<file path="src/rtl/addsub_pkg.sv">
// Shared types and helpers for the digit-serial signed adder/subtractor.
// FSM state encoding, op codes and the signed-overflow decode.
package addsub_pkg;

   typedef enum logic [1:0] {
      IDLE = 2'd0,
      BUSY = 2'd1,
      DONE = 2'd2
   } addsub_state_e;

   localparam logic OP_ADD = 1'b0;
   localparam logic OP_SUB = 1'b1;

   // Exact result disagrees with its WIDTH-bit truncation when the top two bits differ.
   function automatic logic ovf_signed(input logic msb_ext, input logic msb);
      return msb_ext ^ msb;
   endfunction

endpackage

</file>
<file path="src/rtl/addsub_digit.sv">
// Combinational DIGIT-bit ripple-carry slice, reused every cycle by the serial unit.
// Zero latency; no handshake, purely combinational.
module addsub_digit #(
   parameter int DIGIT = 2
) (
   input  logic [DIGIT-1:0] x,
   input  logic [DIGIT-1:0] y,
   input  logic             cin,
   output logic [DIGIT-1:0] sum,
   output logic             cout
);

   logic c;

   always_comb begin
      c   = cin;
      sum = '0;
      for (int i = 0; i < DIGIT; i++) begin
         sum[i] = x[i] ^ y[i] ^ c;
         c      = (x[i] & y[i]) | (c & (x[i] ^ y[i]));
      end
      cout = c;
   end

endmodule

</file>
<file path="src/rtl/addsub_serial.sv">
// Digit-serial signed add/sub producing an exact WIDTH+1-bit result; latency WIDTH/DIGIT cycles.
// Accepts only in IDLE; out_ready low holds DONE and all outputs stable indefinitely.
module addsub_serial
   import addsub_pkg::*;
#(
   parameter int WIDTH = 8,
   parameter int DIGIT = 2
) (
   input  logic             clk,
   input  logic             rst,
   input  logic             in_valid,
   output logic             in_ready,
   input  logic [WIDTH-1:0] a,
   input  logic [WIDTH-1:0] b,
   input  logic             op,
   output logic             out_valid,
   input  logic             out_ready,
   output logic [WIDTH:0]   result,
   output logic             overflow,
   output logic             zero
);

   localparam int N  = WIDTH / DIGIT;
   localparam int CW = $clog2(N + 1);

   if (WIDTH < 2 || DIGIT < 1 || DIGIT > WIDTH || (WIDTH % DIGIT) != 0) begin : g_param_check
      $error("addsub_serial: illegal WIDTH/DIGIT combination");
   end

   addsub_state_e    state_q, state_d;
   logic [WIDTH-1:0] a_sh, b_sh;
   logic             carry_q;
   logic [CW-1:0]    cnt_q;
   logic [WIDTH:0]   res_q;
   logic             ovf_q, zero_q;

   logic [DIGIT-1:0] dsum;
   logic             dcout;
   logic             last_digit;
   logic [WIDTH-1:0] res_lo_next;
   logic [WIDTH:0]   res_next;

   addsub_digit #(.DIGIT(DIGIT)) u_digit (
      .x    (a_sh[DIGIT-1:0]),
      .y    (b_sh[DIGIT-1:0]),
      .cin  (carry_q),
      .sum  (dsum),
      .cout (dcout)
   );

   assign last_digit = (cnt_q == CW'(N - 1));

   // Operands shift down so the current digit is always at the bottom; result bits
   // shift in from the top, so after N digits digit k sits at [k*DIGIT +: DIGIT].
   assign res_lo_next = (res_q[WIDTH-1:0] >> DIGIT) | (WIDTH'(dsum) << (WIDTH - DIGIT));
   // On the last digit the bottom of a_sh/b_sh holds the operand sign bits.
   assign res_next    = {a_sh[DIGIT-1] ^ b_sh[DIGIT-1] ^ dcout, res_lo_next};

   always_ff @(posedge clk) begin
      if (rst) state_q <= IDLE;
      else     state_q <= state_d;
   end

   always_comb begin
      state_d   = state_q;
      in_ready  = 1'b0;
      out_valid = 1'b0;
      case (state_q)
         IDLE: begin
            in_ready = 1'b1;
            if (in_valid) state_d = BUSY;
         end
         BUSY: begin
            if (last_digit) state_d = DONE;
         end
         DONE: begin
            out_valid = 1'b1;
            if (out_ready) state_d = IDLE;
         end
         default: state_d = IDLE;
      endcase
   end

   always_ff @(posedge clk) begin
      if (rst) begin
         a_sh    <= '0;
         b_sh    <= '0;
         carry_q <= 1'b0;
         cnt_q   <= '0;
         res_q   <= '0;
         ovf_q   <= 1'b0;
         zero_q  <= 1'b0;
      end else begin
         case (state_q)
            IDLE: begin
               if (in_valid) begin
                  a_sh    <= a;
                  b_sh    <= (op == OP_SUB) ? ~b : b;
                  carry_q <= (op == OP_SUB);
                  cnt_q   <= '0;
               end
            end
            BUSY: begin
               a_sh    <= a_sh >> DIGIT;
               b_sh    <= b_sh >> DIGIT;
               carry_q <= dcout;
               cnt_q   <= cnt_q + CW'(1);
               res_q   <= res_next;
               if (last_digit) begin
                  ovf_q  <= ovf_signed(res_next[WIDTH], res_next[WIDTH-1]);
                  zero_q <= (res_next == '0);
               end
            end
            default: ;
         endcase
      end
   end

   assign result   = res_q;
   assign overflow = ovf_q;
   assign zero     = zero_q;

endmodule

</file>
<file path="config.mk">
export PLATFORM = asap7
export DESIGN_NAME = addsub_serial
export DESIGN_NICKNAME = d
export VERILOG_FILES = /design/src/rtl/addsub_pkg.sv /design/src/rtl/addsub_digit.sv /design/src/rtl/addsub_serial.sv
export SDC_FILE = /design/constraint.sdc
export NUM_CORES = 1
export LEC_CHECK = 0
export BUFFER_PORTS_ARGS = -buffer_cell BUFx2_ASAP7_75t_R
export CORE_UTILIZATION = 50
export CORNER = TC
export CTS_CLUSTER_DIAMETER = 20
export CTS_CLUSTER_SIZE = 28
export DETAILED_ROUTE_END_ITERATION = 12
export HOLD_SLACK_MARGIN = 2.0
export PLACE_DENSITY = 0.74
export SLEW_MARGIN = 15
export SYNTH_ARGS = -nofsm -noshare
export SYNTH_HDL_FRONTEND = slang
export SYNTH_SLANG_ARGS = --single-unit
</file>
<file path="constraint.sdc">
# times in ps, capacitances in fF
create_clock -name clk -period 390 [get_ports clk]
set_clock_uncertainty 5 [all_clocks]
set_input_delay 19.5 -clock clk [delete_from_list [all_inputs] [get_ports clk]]
set_output_delay 19.5 -clock clk [all_outputs]
set_load 5 [all_outputs]
</file>
==> results of run 1 <==
[routing by layer]
metal  vias to the layer above  part of all wire  global-route usage
M7                           -                 0                   0
M6                           0                 0                   0
M5                           0             0.034              0.0273
M4                          24             0.090              0.0292
M3                         100              0.52               0.152
M2                         930              0.36               0.151
M1                         693                 -                   -
[cell usage in the layout (no fill, tap or decap), drive strengths merged, types with 3 or more instances in the layout]
master  count
FA          3
OAI22       6
XOR2        3
AO21        7
BUF        55
OA211      19
AOI211      6
DFFHQN     33
OAI21       8
XNOR2       7
AND2        7
NAND2       5
AND3        4
AO32        9
INV        28
OR3         5
OA21        3
[worst paths after layout]
check | from | to | slack (ps) | cells past startpoint
max | b_sh[0] | zero | 48 | 7
min | b[3] | b_sh[3] | 6 | 4
max reg2reg | b_sh[0] | zero | 48 | 7
min reg2reg | a_sh[2] | a_sh[2] | 51 | 1
[power by group through the flow]
stage | sequential (mW) | clock (mW) | combinational, mW
floorplan | 0.118 | 0 | 0.0449
global placement | 0.119 | 0 | 0.0503
detailed placement | 0.119 | 0 | 0.0512
CTS | 0.115 | 0.0557 | 0.0532
global route | 0.116 | 0.0588 | 0.0554
finish | 0.115 | 0.0555 | 0.0531
[cell type report]
type,instances,area (sq um)
tap,50,1.46
multi-input combinational,102,12.2
timing repair buffer,48,3.54
inverter,27,1.21
fill,252,18.3
sequential,33,9.62
clock buffer,7,0.554
clock inverter,1,0.0729
[flip-flops by register name (all words and copies together) (netlist names)]
name,flops
overflow,1
carry_q,1
a_sh,8
b_sh,8
cnt_q,3
zero,1
result,9
state_q,2
[metrics by stage]
| step | instance area (sq um) | cells |
|---|---|---|
| finish | 28.7 | 268 |
| global route | 28.7 | 268 |
| CTS | 28.7 | 268 |
| detailed placement | 27.2 | 248 |
| global placement | 27.2 | 248 |
| floorplan | 24.6 | 182 |
[cell families after synthesis]
kind of cell | synth area share
DFF | 0.391
and+or+nand+nor | 0.106
buffers and inverters | 0.112
AOI/OAI and AO/OA | 0.301
adders and majority gates | 0.0249
xor gates and xnor gates | 0.0651
[worst max-delay path, delay by kind of cell (launching register included)]
kind                     cells  cell delay, ps
adder cells (fa/ha/maj)      2             119
AND/OR/NAND/NOR              2              74
flip-flops                   1              68
buffers and inverters        2              41
AO/OA/AOI/OAI                1              22
[timing repair]
item / CTS / global route
endpoints found under the hold margin: 11 / 0
hold buffers: 12 / 0
setup buffers: 0 / 0
setup endpoints to repair: 0 / 0
==> metrics, run 1 <==
1st-iter DRT viols 50; crit-path max cell delay 76 ps; Layout area overhead 16.5%; total power 0.224 mW; RD Place Congestion 0.482; Fmax 2920 MHz; first-pass GRT wire length 753 um; setup ws final 47.8 ps; H-tree levels 2; Clk pin slew, worst setup/hold paths 33 ps; diode count 0; Peak VDD IR 1.71 mV; WP data required 425 ps; status finished, final reports clean; CTS tree done; Worst-Margin Slew 135 ps; Synthesized Nets 206; share of post-route cells with drive strength above 1 0.445; crit-path max FO 3; Rel. slew slack 0.578; Yosys Warn Count 1; CTS sink count 33; cts bufs inserted 5; Fin. Hold Viols 0; post-route ant nets 0; Net Sw Frac 0.300; core area 47.0 sq um; final slew viol count 0; RSZ-0062 raised after global routing false; DP HPWL between 300 and 400 um; Die ar. 81.4 sq um; top-count cell post-synth DFFHQNx1; cell accounting for the most synthesized area DFFHQNx1; DRC 0; pin count of the biggest net entering global routing 25; WP data arrival 377 ps; Setup TNS 0 ps; share of the synthesized area in the top cell type 0.391; total global-route track usage 0.0739; WHS roughly 6.3 ps; DRT Pass-1 Iters 4; Die Span Y ~9.0 um; largest cells by area after synthesis DFFHQNx1 (39%), OA211x2 (9.0%), BUFx2 (5.0%); Slowest-stage cell, CP FAx1; hold crit path type in2reg; Final Net Count 241; crit-path cells FAx1, INVx1, FAx1, INVx1, AND4x1, AND5x1, OA21x2; CP startpoint kind register; wire per inst between 1.5 and 2 um; number of vias per cell 6.52; #FFs+latches synth 33; Lkg Pwr between 20 and 25 nW; Root Driver BUFx2; Final Util 0.611; sequential power share 0.514; DR vias between 1,500 and 2,000; IO buf count 33; Post-Syn Area 24.6 sq um; most instantiated cells after synthesis DFFHQNx1 (33), INVx1 (25), OA211x2 (19); Power Density 7790 mW/mm^2; Sw Pwr between 0.06 and 0.07 mW; share of power burned in combinational logic 0.237; critical path class reg2reg; number of top-level pins 34; final setup vio count 0; clock tree buffer depth 2; Synth cell types 28; sequential-to-total area share from yosys stat 0.391; Clk pwr share 0.248; Int Pwr 0.157 mW; synthesized area per cell 0.135 sq um; Initial Util 0.524; Row Count 25; worst skew pair latency roughly 52 ps; Tmin final between 300 and 400 ps; post-CTS sizing 0; M4 routed WL 40 um; Crit. End Element register; max-cap violation count 0; M2 Wirelength 159 um; Chip Width 9.02 um; vias in the first global route 1,680; Mapped Cells 182; routed wire length 446 um; final critical-path share of the clock period 0.878; Synth Flop Type DFFHQNx1; M3 routed WL roughly 230 um; pre-CTS setup slack 53.3 ps; GRT overflow 0; Post-synth ARST share 0
Note: power is estimated with default switching activity, not from simulation.
==> run 2: changes to the inputs <==
==> constraint.sdc (replaced) <==
# times in ps, capacitances in fF
create_clock -name clk -period 380 [get_ports clk]
set_clock_uncertainty 5 [all_clocks]
set_input_delay 19 -clock clk [delete_from_list [all_inputs] [get_ports clk]]
set_output_delay 19 -clock clk [all_outputs]
set_load 5 [all_outputs]
==> metrics, run 2 (same netlist as run 1, synthesis figures left out) <==
share of post-route cells with drive strength above 1 0.447; Setup TNS 0 ps; H-tree levels 2; DRT Pass-1 Iters 3; max reg flops 9; DRC 0; CTS tree done; cts bufs inserted 5; final critical-path share of the clock period 0.821; Design Area, Final 28.9 sq um; routed wire length 451 um; flip-flop and latch area 9.62 sq um; diode count 0; Placed Cells incl. Taps 249; Row Count 25; Clk pin slew, worst setup/hold paths 35 ps; wire per inst 1.68 um; total power ~0.24 mW; total global-route track usage 0.0729; Fin. Hold Viols 0; post-route ant nets 0; number of top-level pins 34; Final Net Count 242; core area 47.0 sq um; multi-input logic area 12.2 sq um; vias in the first global route 1,711; DP HPWL 334 um; Worst-Margin Slew about 140 ps; crit-path max cell delay 67 ps; RD Place Congestion between 0.4 and 0.5; Fmax 3200 MHz; Rel. slew slack 0.566; Die ar. 81.4 sq um; CTS sink count 33; final slew viol count 0; Initial Util 0.524; IO buf count 33; critical path class reg2reg; 1st-iter DRT viols 32; Chip Width 9.02 um; CP startpoint kind register; max-cap violation count 0; Finished Layout Cells 269; status finished, final reports clean; Crit. End Element register; dpl cell area 27.3 sq um; most common cell after layout, fill and taps aside BUFx2; worst skew pair latency 53 ps; Power Density 8230 mW/mm^2; first-pass GRT wire length 756 um; final setup vio count 0; GRT overflow 0; Root Driver BUFx2; Post CTS Setup Buffer Count 0; Slowest-stage cell, CP DFFHQNx1; crit-path max FO 2; Layout area overhead 17.2%; Die Span Y 9.02 um; most frequent cells in the layout BUFx2 (50), DFFHQNx1 (33), INVx1 (25), OA211x2 (19), AO32x1 (9); Lkg Pwr 22.7 nW; hold crit path type in2reg; crit-path cells FAx1, INVx1, FAx1, INVx1, AND4x1, AND5x1, OA21x2; DR vias 1,742; Tmin final 312 ps; critical path's top delay family adder cells; WP data required 418 ps; Peak VDD IR 1.87 mV; clock tree buffer depth 2; pin count of the biggest net entering global routing 25; post-CTS sizing 0; Fill cells roughly 260; critical path buffer and inverter count 2; number of vias per cell 6.48; RSZ-0062 raised after global routing false; WP data arrival 350 ps
-- run 2: cell count changes in the layout (fill, tap and decap cells not counted) --
cell	delta
BUFx4f	-1
INVx3	+1
BUFx2	-1
BUFx3	+1
BUFx10	+1
-- run 2: layout make-up --
type,count,area share
Clock inverter,2,0.00505
Sequential cell,33,0.333
Inverter,27,0.0419
Timing Repair Buffer,49,0.126
Clock buffer,6,0.0197
Multi-Input combinational cell,102,0.424
Tap cell,50,0.0505
-- run 2: per-stage QoR --
stage,util,worst slack [ps],hold slack [ps]
2_1_floorplan,-,62.2,26.8
3_3_place_gp,0.580,73.6,42.5
3_5_place_dp,0.580,64.1,43.0
4_1_cts,0.614,63.7,5.19
5_1_grt,0.614,56.8,3.56
6_report,0.614,67.9,4.79
-- run 2: timing repair --
item | in CTS | in global routing
hold endpoints to repair | 11 | 0
setup endpoints to repair | 0 | 0
hold buffers | 12 | 0
-- run 2: worst reg2reg max path: stages, from the launching register on --
cell and delay [ps]:
DFFHQNx1 67, FAx1 43, INVx1 21, FAx1 57
INVx1 16, AND4x1 31, AND5x1 41, OA21x2 22
-- run 2: where the power goes --
group	internal [mW]	switching, mW	leakage [nW]
logic	0.0285	0.0278	14.5
registers	0.111	0.00607	7.40
clock network	0.0266	0.0376	0.801
total	0.166	0.0715	22.7
-- run 2: final timing paths --
check                           endpoint     from  cells after the start  slack (ps)
worst min-delay path            cnt_q[2]      rst                      3           5
worst max-delay path                zero  b_sh[0]                      7          68
worst max register to register      zero  b_sh[0]                      7          68
worst min register to register   a_sh[2]  a_sh[2]                      1          52
-- run 2: routing by layer --
layer	routed length, um	global-route usage	vias to the layer above
M7	0	0	-
M6	0	0	0
M5	16	0.0207	0
M4	37	0.0339	22
M3	231	0.148	86
M2	166	0.152	939
M1	-	-	695
==> run 3: changes to the inputs <==
==> constraint.sdc (replaced) <==
# times in ps, capacitances in fF
create_clock -name clk -period 290 [get_ports clk]
set_clock_uncertainty 5 [all_clocks]
set_input_delay 14.5 -clock clk [delete_from_list [all_inputs] [get_ports clk]]
set_output_delay 14.5 -clock clk [all_outputs]
set_load 5 [all_outputs]
==> metrics, run 3 (same netlist as run 1, synthesis figures left out) <==
GRT overflow 0; max-cap violation count 0; failing checks negative setup slack; Power Density 10,600 mW/mm^2; first-pass GRT wire length 780 um; number of vias per cell 6.38; WP data required 324 ps; worst hold stages 3; Die ar. 81.4 sq um; Tmin final 298 ps; Hold EP b_sh[6]; Rel. slew slack 0.667; final critical-path share of the clock period 1.03; worst skew pair latency slightly above 50 ps; DR vias 1,819; RSZ-0062 raised after global routing true; total power between 0.3 and 0.4 mW; Fin. Hold Viols 0; Final Net Count 258; final setup vio count 1; CP startpoint kind register; CTS sink count 33; 1st-iter DRT viols 45; DRT Pass-1 Iters 3; Chip Width 9.02 um; r2r startpoint a_sh[0]; clock tree buffer depth 2; critical path class reg2reg; FF-to-FF path depth 7; final slew viol count 0; CTS tree done; Clk pin slew, worst setup/hold paths 30 ps; wire per inst 1.64 um; hold crit path type in2reg; status complete, but fails checks; setup ws final -7.87 ps; routed wire length ~470 um; RD Place Congestion approximately 0.5; most frequent cells in the layout BUFx2 (57), DFFHQNx1 (33), INVx1 (25), OA211x2 (19), BUFx3 (13); Worst-Margin Slew 107 ps; WP data arrival 332 ps; IO buf count 33; pre-CTS setup slack -10.1 ps; DP HPWL 344 um; origin of the worst min-delay path in_valid; crit-path max FO 2; Placed Cells incl. Taps 256; most common cell after layout, fill and taps aside BUFx2; Die Span Y 9.02 um; Fill cells ~270; post-route ant nets 0; Root Driver BUFx2; core area 47.0 sq um; Layout area overhead 22.8%; FF-to-FF End zero; flip-flop and latch area 9.62 sq um; WHS about 8.5 ps; post-CTS sizing 0; share of post-route cells with drive strength above 1 0.485; reg-to-reg setup timing slack -8 ps; Final Util 0.644; multi-input logic area 12.2 sq um; total global-route track usage 0.0774; Finished Layout Cells 285; max reg flops 9; Fmax 3360 MHz; pin count of the biggest net entering global routing 25; H-tree levels 2; Row Count 25; Peak VDD IR roughly 2.4 mV; Crit. End Element register; Lkg Pwr roughly 25 nW; vias in the first global route 1,838; Initial Util 0.524; DRC 0; diode count 0; number of top-level pins 34; cts bufs inserted 5
[run 3: worst max-delay path by stage]
stage | start | end | slack [ps] | cells past startpoint
after floorplan | a_sh[0] | zero | -26 | 7
after global placement | a_sh[0] | zero | -3 | 7
after detailed placement | a_sh[0] | zero | -10 | 7
after CTS | a_sh[0] | zero | -9 | 7
after global routing | a_sh[0] | zero | -21 | 7
final | a_sh[0] | zero | -8 | 7
[run 3: stage by stage]
| step | setup TNS (ps) | cell area, sq um |
|---|---|---|
| 2_1_floorplan | -26.0 | 24.6 |
| 3_3_place_gp | -3.11 | 27.9 |
| 3_5_place_dp | -10.1 | 27.9 |
| 4_1_cts | -9.39 | 30.1 |
| 5_1_grt | -28.9 | 30.3 |
| 6_report | -7.87 | 30.3 |
[run 3: repair_timing]
action                                  in CTS  in global routing
hold endpoints to repair                    17                  1
endpoints found under the setup margin       1                  3
setup buffers                                1                  1
pin swaps                                    1                  1
hold buffers                                18                  1
[run 3: report_power, final]
group / total (mW) / internal (mW) / switching [mW]
sequential: 0.153 / 0.146 / 0.00686
clock: 0.0889 / 0.0444 / 0.0446
combinational: 0.0802 / 0.0415 / 0.0387
[run 3: layout make-up]
type,count,share of cell area
multi-input combinational,102,0.405
inverter,27,0.0400
clock buffer,8,0.0265
sequential,33,0.318
tap,50,0.0482
timing repair buffer,65,0.163
[run 3: routing by layer]
layer | routed length [um] | part of all wire | up-vias | track usage
M5 | 19 | 0.041 | 0 | 0.0322
M1 | - | - | 727 | -
M2 | 161 | 0.34 | 987 | 0.150
M6 | 0 | 0 | 0 | 0
M4 | 37 | 0.079 | 23 | 0.0297
M3 | 250 | 0.53 | 82 | 0.164
M7 | 0 | 0 | - | 0
[run 3: worst max-delay path, cell delays in order, from the launching register on]
cell and delay, ps:
DFFHQNx1 67, FAx1 36, INVx1 20, FAx1 54
INVx1 16, AND4x1 29, AND5x1 36, OA21x2 22
